<file path="src/rtl/if_stage.sv">
//==============================================================================
// Module   : if_stage
// Brief    : Instruction-fetch stage: PC register, imem addressing, IF/ID
//            register with stall, redirect (optional delay slot), flush, halt.
// Revision : 1.0
//==============================================================================
`default_nettype none

module if_stage #(
  parameter logic [15:0] RESET_PC   = 16'h0000,
  parameter logic [15:0] NOP_INSTR  = 16'h0800,
  parameter logic [15:0] HALT_INSTR = 16'h8000,
  parameter bit          DELAY_SLOT = 1'b1
) (
  input  logic        clk,
  input  logic        rst,
  input  logic        stall,
  input  logic        flush,
  input  logic        redirect,
  input  logic [15:0] redirect_pc,
  output logic [15:0] imem_addr,
  input  logic [15:0] imem_data,
  output logic [15:0] id_instr,
  output logic [15:0] id_pc_plus1,
  output logic        id_valid,
  output logic        halted
);

  typedef enum logic [1:0] {
    ST_BOOT = 2'd0,
    ST_RUN  = 2'd1,
    ST_HALT = 2'd2
  } state_t;

  state_t      state;
  logic [15:0] pc;
  logic [15:0] pc_plus1;
  logic        take;
  logic        bubble;
  logic        halt_hit;

  assign imem_addr = pc;
  assign pc_plus1  = pc + 16'd1;

  // A word is latched as valid on a normal fetch or in a kept delay slot;
  // flush always wins over either.
  assign take     = !flush && (redirect ? DELAY_SLOT : !stall);
  assign bubble   = flush || (redirect && !DELAY_SLOT);
  assign halt_hit = take && (imem_data == HALT_INSTR);

  always_ff @(posedge clk) begin
    if (rst) begin
      pc          <= RESET_PC;
      id_instr    <= NOP_INSTR;
      id_pc_plus1 <= 16'h0000;
      id_valid    <= 1'b0;
      halted      <= 1'b0;
      state       <= ST_BOOT;
    end else begin
      case (state)
        ST_BOOT: begin
          id_instr <= NOP_INSTR;
          id_valid <= 1'b0;
          state    <= ST_RUN;
        end
        ST_RUN: begin
          if (halt_hit) begin
            halted <= 1'b1;
            state  <= ST_HALT;
          end else if (redirect) begin
            pc <= redirect_pc;
          end else if (!stall) begin
            pc <= pc_plus1;
          end

          if (take) begin
            id_instr    <= imem_data;
            id_pc_plus1 <= pc_plus1;
            id_valid    <= 1'b1;
          end else if (bubble) begin
            id_instr <= NOP_INSTR;
            id_valid <= 1'b0;
          end
        end
        ST_HALT: begin
          // The halt word itself was shown on entry; only bubbles follow.
          id_instr <= NOP_INSTR;
          id_valid <= 1'b0;
        end
        default: begin
          id_instr <= NOP_INSTR;
          id_valid <= 1'b0;
          state    <= ST_BOOT;
        end
      endcase
    end
  end

endmodule

`default_nettype wire

</file>
<file path="config.mk">
export PLATFORM = asap7
export DESIGN_NAME = if_stage
export DESIGN_NICKNAME = d
export VERILOG_FILES = /design/src/rtl/if_stage.sv
export SDC_FILE = /design/constraint.sdc
export NUM_CORES = 1
export LEC_CHECK = 0
export BUFFER_PORTS_ARGS = -buffer_cell BUFx2_ASAP7_75t_R
export CORE_AREA = 1 1 10.8 11
export CORNER = TC
export CTS_CLUSTER_DIAMETER = 10
export CTS_CLUSTER_SIZE = 16
export DETAILED_ROUTE_END_ITERATION = 6
export DIE_AREA = 0 0 11.8 12
export PLACE_DENSITY = 0.78
export SYNTH_ARGS = -nofsm -noshare
export SYNTH_HDL_FRONTEND = slang
export SYNTH_SLANG_ARGS = --single-unit
</file>
<file path="constraint.sdc">
# times in ps, capacitances in fF
create_clock -name clk -period 250 [get_ports clk]
set_input_delay 50 -clock clk [delete_from_list [all_inputs] [get_ports clk]]
set_output_delay 50 -clock clk [all_outputs]
set_load 5 [all_outputs]
</file>
* After elaboration in Yosys (flattened, before gate mapping)
Cells that the tools add are included.
** Storage, ports and cells
- Register bits :: 52
- Logic and storage cells :: 35
** Cells by class
- Add/subtract/negate cells :: 1
- Equal/unequal tests :: 5
- Mux-type cells :: 9
- Bitwise logic cells :: 3
- Reduce and logical (&&, ||, !) cells :: 11
** Operator list (number)
- 16-bit 2-to-1 mux :: 4
- 16-bit by 1-bit adder with 16-bit output, second input constant :: 1
- 16-bit equality test, second input constant :: 1
- 2-bit one-hot mux with 3 select lines :: 1
- 2-bit AND reduction :: 3
- 1-bit 2-to-1 mux :: 3
- 1-bit inverter :: 3
- 3-bit AND reduction :: 1
- 2-bit by 1-bit equality test with 1-bit output, second input constant :: 1
- 2-bit equality test, second input constant :: 1
- 1-bit logical AND :: 2
- 1-bit zero test :: 2
- 2-bit zero test :: 1
- 2-bit 2-to-1 mux :: 1
- 2-bit by 1-bit inequality test with 1-bit output, second input constant :: 1
- 2-bit inequality test, second input constant :: 1
- 2-bit nonzero test :: 1
- 2-bit OR reduction :: 1

* Longest topological paths before layout
Gate-level depths: netlist of run 1.
- Word-level depth :: 6
- Mapped depth :: 7
- Depth with buffers taken out :: 5

* Worst setup path before layout of run 1
Ideal clock, no wire load.
- Path kind :: register to register
- From :: register pc[3] (netlist: imem_addr[3])
- To :: register pc[10] (netlist: imem_addr[10])
- Data arrival time :: 285.4 ps
- Required time :: 243.2 ps
- Slack :: -42.2 ps
- Cell stages (with the launch flop) :: 7
- Period minus slack after synthesis :: 292.2 ps
- Cell sequence :: DFFHQNx1 OR5x1 BUFx6f OR4x2 AND3x1 OR4x1 OA211x2
** Between the ends
- Longest elaborated chain between the ends :: 3
** RTL lines
- from (decl) :: RTL line 36 : logic [15:0] pc;
- from (signal assigned) :: RTL line 71 : pc <= redirect_pc;
- from (signal assigned) :: RTL line 73 : pc <= pc_plus1;
- 16-bit by 1-bit adder with 16-bit output :: RTL line 43 : assign pc_plus1 = pc + 16'd1;
- 16-bit 2-to-1 mux :: RTL line 72 : end else if (!stall) begin
- 16-bit 2-to-1 mux :: RTL line 70 : end else if (redirect) begin
Every way passes these cells. The select of a mux whose other input is x is not followed.
A chain may end at the register's enable or synchronous reset.

* Worst setup path in the final report of run 1
- From :: register pc[0] (netlist: imem_addr[0])
- To :: register pc[8] (netlist: imem_addr[8])
The elaborated chain is that of the path after synthesis.

==> impl_metrics.toml, run 1 <==
[synthesis]
synth.cells.most_frequent = "58 x INVx1, 52 x DFFHQNx1, 25 x AND2x2"
synth-adder-area-share = 0
number_of_warning_messages_in_the_yosys_log = 1
async_reset_ff_frac = 0
netlist-cell-type-count = 34
post_synth_inst_count = 332
combinational_family_with_the_most_area_after_synthesis = "compound AO/OA/AOI/OAI gates"
synth_compound_area_frac = 0.256
ys_seq_elements = 52
synth_xor_area_frac = 0.0316
postSynthNetCount = 369
synthDominantCellAreaShare = 0.369
synth_area_leader_cell = "DFFHQNx1"
ys_seq_area_frac = 0.369
ys.flop_type = "DFFHQNx1"
synth_area_per_cell_sq_um = 0.124
yosys-top-cells-area = "DFFHQNx1 37%, INVx1 6.2%, AO22x1 6.1%"
netlist_area_sq_um = 41.1
synth_most_common_cell = "INVx1"
yosys.area_share.simple = 0.234

[worst_setup_path]
largest_driver_fanout_on_the_critical_path = 4
critical-path-max-stage-delay_ps = 63
worstPathCellList = "OR5x1 > BUFx3 > OR4x2 > XNOR2x2 > OA211x2 > AOI211x1"
timing.critical_path.required_ps = 295
setup.worst_path.start_class = "flop"
worst_path_max_delay_cell = "DFFHQNx1"
worst_ep_arrival_time_ps = 339
cp-end-kind = "flop"
worstSetupPathType = "flop to flop"

[power]
power.static_leakage_nw = 51.8
ir_worst_vdd_v = 0.00521
p_per_area_nw_per_um2 = 10100
report.power.total_uw = 542

[cts]
clkTransAtPathRegs_ps = 55
cts_tree = "built"
cts_root_buf = "BUFx2"
tritoncts.num_buffers = 5
max_clock_buf_depth = 2
source_to_sink_clock_delay_at_the_later_pin_of_the_worst_skew_pair_ps = 61
htree_levels = 2
count_of_clock_tree_sinks = 52

[drt]
ant_nets = 0
drtPass1Iterations = 3
wl_m2_microns = 353
drt_first_iter_violations = 43
avgViaCountPerCell = 6.38
wire_per_inst_microns = 1.75
m4WireLength_microns = 100
num_vias = 3328
drt_drc_violations_left = 0
wirelength_microns = 911
m3_wirelength_microns = 425

[cells_and_area]
final-instance-count-excl-fill = 522
numnets_final = 486
syn2layout_area_growth_pct = 30.8
finish.utilization = 0.566
fraction_of_layout_cells_with_a_size_suffix_above_1 = 0.482
antenna_cells = 0

[placed_design]
io_buffers = 86
routabilityCongestion = 0.517
post-place-cells = 504
dp_hpwl_microns = 693
post-place-ws_ps = -34.7

[sta]
fin_skew_ps = 6.77
drv_slew = 0
timing.final.setup_violations = 21
final.period_utilization = 1.18
layout_min_cycle_time_ps = 294
timing.slew.headroom = 0.689
least_setup_slack_across_all_paths_after_layout_ps = -44.0
worst_pin_slew_ps = 99.4
timing.fmax_mhz = 3400
timing.final.hold_violations = 0
rsz0062_at_grt = "yes"

[grt]
grt_max_degree = 23
grt-ovfl-total = 0
grt_first_pass_wirelength_microns = 1450
groute.usage.overall = 0.0775
number_of_global_route_vias_before_repair = 3200

[hold_path]
min-delay-path-class = "input pin to flop"

[run_status]
run_status = "finished, violations left"
failed_checks = "setup timing"

[die]
placeableCoreArea_sq_um = 95.0
die-height_microns = 12
design.portCount = 87
core.rowCount = 36
floorplan.initialDensity = 0.432
design.die.area_sq_um = 142
die_width_microns = 11.8

[flow_run]
max_cap_viol_count = 0
[what timing repair did]
action / 4_1_cts / 5_1_grt
hold buffers: 0 / 1
setup buffers: 7 / 5
setup endpoints to repair: 24 / 27
gates resized for setup: 10 / 14
pin swaps: 14 / 9
hold endpoints to repair: 0 / 1
[sequential cells by signal, summed over array words and instances (netlist names)]
signal	flops
id_instr	16
id_valid	1
id_pc_plus1	16
state	2
halted	1
imem_addr	16
[power by group]
| part | switching (mW) | leakage, nW | internal (mW) | total, mW |
|---|---|---|---|---|
| Sequential | 0.00478 | 11.5 | 0.256 | 0.261 |
| Clock | 0.0892 | 1.35 | 0.0665 | 0.156 |
| Combinational | 0.0679 | 39.0 | 0.0573 | 0.125 |
| Total | 0.162 | 51.8 | 0.380 | 0.542 |
[per-stage QoR]
| stage | area, sq um | hold slack [ps] | setup TNS, ps |
|---|---|---|---|
| after floorplan | 41.1 | 52.0 | -392 |
| after global placement | 51.1 | 53.8 | -292 |
| after global routing | 53.7 | 13.7 | -711 |
| after detailed placement | 51.1 | 56.0 | -318 |
| final | 53.7 | 15.6 | -548 |
| after CTS | 53.3 | 0.279 | -526 |
[layout make-up]
| type | instances | area (sq um) |
|---|---|---|
| sequential | 52 | 15.2 |
| fill | 474 | 41.3 |
| tap | 72 | 2.10 |
| clock buffer | 6 | 0.802 |
| inverter | 60 | 2.76 |
| clock inverter | 2 | 0.437 |
| multi-input combinational | 198 | 21.4 |
| timing repair buffer | 132 | 11.0 |
[path summary, 6_finish.rpt]
kind                            cells after the start           end  slack, ps          from
worst max-delay path                                6  imem_addr[8]        -44  imem_addr[0]
worst min-delay path                                4      id_valid         16         flush
worst max register to register                      6  imem_addr[8]        -44  imem_addr[0]
worst min register to register                      1        halted         54        halted
[logic make-up after synthesis]
group / after synthesis
compound gates: 87
xor+xnor: 8
buf+inv: 82
flops: 52
simple gates: 103
[worst max-delay path, delay by kind of cell (launching register included)]
family,cells,cell delay (ps)
AO/OA/AOI/OAI,2,48
AND/OR/NAND/NOR,2,105
buffers and inverters,1,30
XOR/XNOR,1,31
flip-flops,1,63
[layer usage]
metal,share of wire,GRT usage
M2,0.39,0.178
M5,0.036,0.0220
M6,0,0
M7,0,0
M3,0.47,0.151
M4,0.11,0.0289
[cell usage in the layout, fill, tap and decap left out, types with 2 or more instances in the layout]
cell type / n
AND2x2: 25
AND3x1: 13
AO211x2: 2
AO21x1: 15
AO22x1: 18
AO32x1: 5
AOI211x1: 4
AOI21x1: 5
BUFx2: 86
BUFx3: 39
BUFx6f: 11
DFFHQNx1: 52
INVx1: 55
INVx2: 2
INVx3: 2
NAND2x1: 21
NOR2x1: 12
NOR3x1: 2
OA211x2: 15
OA21x2: 13
OAI21x1: 6
OR2x2: 4
OR3x1: 6
OR4x1: 11
OR4x2: 2
OR5x1: 4
XNOR2x2: 7
No activity file was read; power rests on OpenSTA's default activity.
==> inputs of run 2 (changes only) <==
Settings changed: TNS_END_PERCENT set to 20.
==> run 2 against run 1 <==
  * The run still ends with setup timing unresolved
  * Routed wire length shrank 0.22%
  * Non-clock buffer count shrank 4
  * Setup slack better by 1.3 ps
  * Design area shrank 1.6%
  * Final cell count decreased by 0.77%
  * Via count shrank 0.84%
  * Power shrank 1.5%
  * First-iteration DRC count increased by 7.0%
  * Critical endpoint is now imem_addr[13]
==> impl_metrics.toml, run 2 (same netlist as run 1, synthesis figures left out) <==
[cells_and_area]
most_common_cell_after_layout_fill_and_taps_aside = "BUFx2"
layout_common_cells = "86 x BUFx2, 53 x INVx1, 51 x DFFHQNx1"
final-instance-count-excl-fill = 518
syn2layout_area_growth_pct = 28.8
fraction_of_layout_cells_with_a_size_suffix_above_1 = 0.482
numnets_final = 482
antenna_cells = 0

[die]
design.portCount = 87
design.die.area_sq_um = 142
core.rowCount = 36
placeableCoreArea_sq_um = 95.0
die-height_microns = 12
floorplan.initialDensity = 0.432
die_width_microns = 11.8

[sta]
rsz0062_at_grt = "yes"
timing.final.hold_violations = 0
layout_min_cycle_time_ps = 293
least_setup_slack_across_all_paths_after_layout_ps = -42.7
timing.fmax_mhz = 3420
fin_tns_setup_ps = -523
drv_slew = 0
worst_pin_slew_ps = 98.5
timing.final.setup_violations = 22
fin_skew_ps = 6.85
final_worst_hold_slack_ps = 5.66
timing.slew.headroom = 0.692
final.period_utilization = 1.17

[placed_design]
post-place-cells = 507
routabilityCongestion = 0.518
io_buffers = 86
dp_hpwl_microns = 696

[cts]
tritoncts.num_buffers = 5
clkTransAtPathRegs_ps = 50
cts_root_buf = "BUFx2"
max_clock_buf_depth = 2
source_to_sink_clock_delay_at_the_later_pin_of_the_worst_skew_pair_ps = 60
htree_levels = 2
count_of_clock_tree_sinks = 52
cts_tree = "built"

[worst_setup_path]
setup.reg_to_reg.worst_slack_ps = -43
largest_driver_fanout_on_the_critical_path = 7
worstSetupPathType = "flop to flop"
setup.worst_path.start_class = "flop"
cp-end-kind = "flop"
critical_path.reg2reg.endpoint = "imem_addr[13]"
timing.critical_path.required_ps = 299
r2r_cells = 6
worst_ep_arrival_time_ps = 342
worstReg2RegStart = "imem_addr[4]"

[drt]
drt_first_iter_violations = 46
drtPass1Iterations = 3
drt_drc_violations_left = 0
wire_per_inst_microns = 1.75
avgViaCountPerCell = 6.37
num_vias = 3300
wirelength_microns = 909
ant_nets = 0

[power]
cellInternalPower_uw = 379
power.sequential.fraction = 0.490
share_clk_of_total_power = 0.278
comb_power_share = 0.232
netSwitchingFraction = 0.290
ir_worst_vdd_v = 0.00275
power_switching_uw = 155
p_per_area_nw_per_um2 = 10100
power.static_leakage_nw = 50.2

[hold_path]
hold_start = "flush"
worstHoldPathCells = 3
min_to = "id_valid"
min-delay-path-class = "input pin to flop"

[flow_run]
max_cap_viol_count = 0

[grt]
grt_first_pass_wirelength_microns = 1460
number_of_global_route_vias_before_repair = 3153
grt-ovfl-total = 0
groute.usage.overall = 0.0774
grt_max_degree = 27

[run_status]
run_status = "finished, violations left"
failed_checks = "setup timing"
[run 2: cell types whose count changed in the layout (fill, tap and decap cells not counted), moves of 2 or more]
cell    before  now
BUFx6f      11    6
INVx2        2    6
BUFx3       39   41
INVx1       55   53
[run 2: routing by layer]
layer / GRT usage / wire [microns] / vias to the layer above
M1: - / - / 1342
M2: 0.167 / 353 / 1742
M6: 0 / 0 / 0
M7: 0 / 0 / -
M5: 0.0240 / 36 / 0
M3: 0.157 / 439 / 173
M4: 0.0289 / 79 / 43
[run 2: worst max path at each step]
stage / startpoint / endpoint / slack, ps
2_1_floorplan: imem_addr[1] / imem_addr[10] / -42
3_3_place_gp: imem_addr[4] / imem_addr[13] / -31
3_5_place_dp: imem_addr[2] / imem_addr[11] / -36
4_1_cts: imem_addr[4] / imem_addr[13] / -42
5_1_grt: imem_addr[2] / imem_addr[13] / -47
6_report: imem_addr[4] / imem_addr[13] / -43
[run 2: layout make-up]
class	count	area, sq um
clock buffer	7	0.875
timing repair buffer	128	10.4
clock inverter	1	0.102
inverter	60	2.74
fill	490	42.1
multi-input combinational	198	21.5
sequential	52	15.2
tap	72	2.10
[run 2: timing repair]
action,CTS,global route
hold buffers,0,0
setup buffers,2,1
gates resized for setup,9,14
setup endpoints to repair,23,29
pin swaps,10,9
[run 2: per-stage QoR]
| step | area [sq um] | util | total power [mW] | setup WS [ps] |
|---|---|---|---|---|
| finish | 52.9 | 0.557 | 0.534 | -42.7 |
| global route | 52.9 | 0.557 | 0.548 | -46.7 |
| CTS | 52.4 | 0.552 | 0.533 | -42.3 |
| detailed placement | 51.1 | 0.538 | 0.393 | -36.1 |
| global placement | 51.1 | 0.538 | 0.392 | -30.8 |
| floorplan | 41.1 | - | 0.354 | -42.1 |
[run 2: worst max-delay path: stages (launching register included)]
cell,delay (ps)
DFFHQNx1,61
OR5x1,60
OR5x1,71
BUFx3,31
NOR3x1,13
OR4x1,18
OA211x2,26
[run 2: power by group through the flow]
| stage | sequential [mW] | clock (mW) | combinational, mW |
|---|---|---|---|
| after global routing | 0.262 | 0.156 | 0.129 |
| after global placement | 0.273 | 0 | 0.120 |
| after floorplan | 0.274 | 0 | 0.0803 |
| after CTS | 0.262 | 0.150 | 0.122 |
| after detailed placement | 0.273 | 0 | 0.121 |
| final | 0.262 | 0.149 | 0.124 |
==> inputs of run 3 (changes only) <==
Settings changed: MAX_ROUTING_LAYER set to M5.
==> run 3 against run 2 <==
  * The run still ends with setup timing unresolved
  * Routed wire length rose by 0.33%
  * Setup slack got worse by 0.97 ps
  * Die area did not move
  * Global-route usage rose by 2.5 points
  * Non-clock buffer count did not move
  * Clock power fell by 23%
  * Critical path depth did not move
  * Critical path type unchanged
  * Register-to-register slack barely moved
  * Design area fell by 0.61%
  * Clock skew fell by 0.49 ps
  * Worst hold slack improved by 13 ps
==> impl_metrics.toml, run 3 (same netlist as run 1, synthesis figures left out) <==
[worst_setup_path]
setup.worst_path.start_class = "flop"
worstSetupPathType = "flop to flop"
worst_path_max_delay_cell = "OR5x1"
timing.critical_path.required_ps = 299
critical-path-max-stage-delay_ps = 71
cp_num_buf_inv = 1
crit_path_frequent_cell = "OR5x1"
cp-end-kind = "flop"
worst_ep_arrival_time_ps = 343
largest_driver_fanout_on_the_critical_path = 7
worst_path_dominant_cell_family = "simple AND/OR/NAND/NOR gates"
worstPathCellList = "OR5x1 > OR5x1 > BUFx3 > NOR3x1 > OR4x1 > OA211x2"

[cts]
count_of_clock_tree_sinks = 52
cts_tree = "built"
cts_root_buf = "BUFx2"
tritoncts.num_buffers = 5
clkTransAtPathRegs_ps = 50
cts_hold_buf = 0
source_to_sink_clock_delay_at_the_later_pin_of_the_worst_skew_pair_ps = 61
max_clock_buf_depth = 2
htree_levels = 2

[drt]
num_vias = 3306
avgViaCountPerCell = 6.38
drt_first_iter_violations = 83
drtPass1Iterations = 3
wirelength_microns = 912
drt_drc_violations_left = 0
ant_nets = 0
wire_per_inst_microns = 1.76

[power]
power.sequential.fraction = 0.522
comb_power_share = 0.249
netSwitchingFraction = 0.310
power_switching_uw = 155
cellInternalPower_uw = 346
power.static_leakage_nw = 49.6
p_per_area_nw_per_um2 = 9530
share_clk_of_total_power = 0.229
ir_worst_vdd_v = 0.00315

[sta]
timing.final.setup_violations = 21
timing.fmax_mhz = 3410
final.period_utilization = 1.17
layout_min_cycle_time_ps = 294
drv_slew = 0
worst_pin_slew_ps = 97.2
timing.final.hold_violations = 0
timing.slew.headroom = 0.696
fin_tns_setup_ps = -510
rsz0062_at_grt = "yes"
least_setup_slack_across_all_paths_after_layout_ps = -43.7
fin_skew_ps = 6.37

[cells_and_area]
layout_common_cells = "82 x BUFx2, 52 x DFFHQNx1, 51 x INVx1"
antenna_cells = 0
numnets_final = 482
most_common_cell_after_layout_fill_and_taps_aside = "BUFx2"
multi_input_area_sq_um = 21.4
syn2layout_area_growth_pct = 28.0
fraction_of_layout_cells_with_a_size_suffix_above_1 = 0.484
register_area_sq_um = 15.2
n_fill_cell = 492

[placed_design]
routabilityCongestion = 0.573
dp_hpwl_microns = 695
io_buffers = 86
post-place-ws_ps = -39.3

[die]
die_width_microns = 11.8
placeableCoreArea_sq_um = 95.0
core.rowCount = 36
die-height_microns = 12
design.portCount = 87
design.die.area_sq_um = 142
floorplan.initialDensity = 0.432

[run_status]
run_status = "finished, violations left"
failed_checks = "setup timing"

[hold_path]
min-delay-path-class = "input pin to flop"

[grt]
number_of_global_route_vias_before_repair = 3245
grt_max_degree = 27
groute.usage.overall = 0.102
grt_first_pass_wirelength_microns = 1470
grt-ovfl-total = 0

[flow_run]
max_cap_viol_count = 0
run 3: changes by cell type in the layout (fill, tap and decap cells not counted), sizes merged:
cell  before  now
BUF      135  134
INV       61   62
run 3: routing by layer:
metal  vias up  wire [microns]  track usage
M5           0              39       0.0248
M4          43              91       0.0226
M3         204             436        0.160
M6           0               0            -
M2        1718             344        0.173
M7           -               0            -
M1        1341               -            -
run 3: per-stage QoR:
stage	total power [mW]	cell area, sq um	hold slack, ps	utilization	cells
CTS	0.500	52.2	16.7	0.549	518
global placement	0.393	51.1	53.9	0.538	507
floorplan	0.354	41.1	52.0	-	332
global route	0.515	52.6	15.7	0.553	518
finish	0.501	52.6	18.3	0.553	518
detailed placement	0.393	51.1	54.5	0.538	507
run 3: power by group through the flow:
stage	sequential, mW	combinational, mW	clock, mW
CTS	0.262	0.122	0.116
finish	0.261	0.125	0.115
global route	0.262	0.130	0.123
floorplan	0.274	0.0803	0
detailed placement	0.273	0.121	0
global placement	0.273	0.120	0
run 3: cell type report:
cell class,count,share of cell area
multi-input cells,198,0.408
flip-flops and latches,52,0.288
repair buffers,128,0.199
inverters,60,0.0527
well taps,72,0.0399
clock buffers,6,0.00915
clock inverters,2,0.00333
run 3: what timing repair did:
action | 4_1_cts | 5_1_grt
pin swaps | 15 | 11
setup buffers | 3 | 0
cloned | 0 | 0
setup endpoints to repair | 23 | 32
resized for setup | 10 | 17
hold endpoints to repair | 0 | 0
run 3: final timing paths:
check | startpoint | to | slack [ps] | cells after the start
min | flush | id_valid | 18 | 4
max reg2reg | imem_addr[0] | imem_addr[13] | -44 | 6
min reg2reg | halted | halted | 53 | 1
max | imem_addr[0] | imem_addr[13] | -44 | 6
run 3: worst reg2reg max path, delay by kind of cell, from the launching register on:
family                 cells  stage delay, ps
and+or+nand+nor            4             162
DFF                        1              62
buffers and inverters      1              32
AOI/OAI and AO/OA          1              26
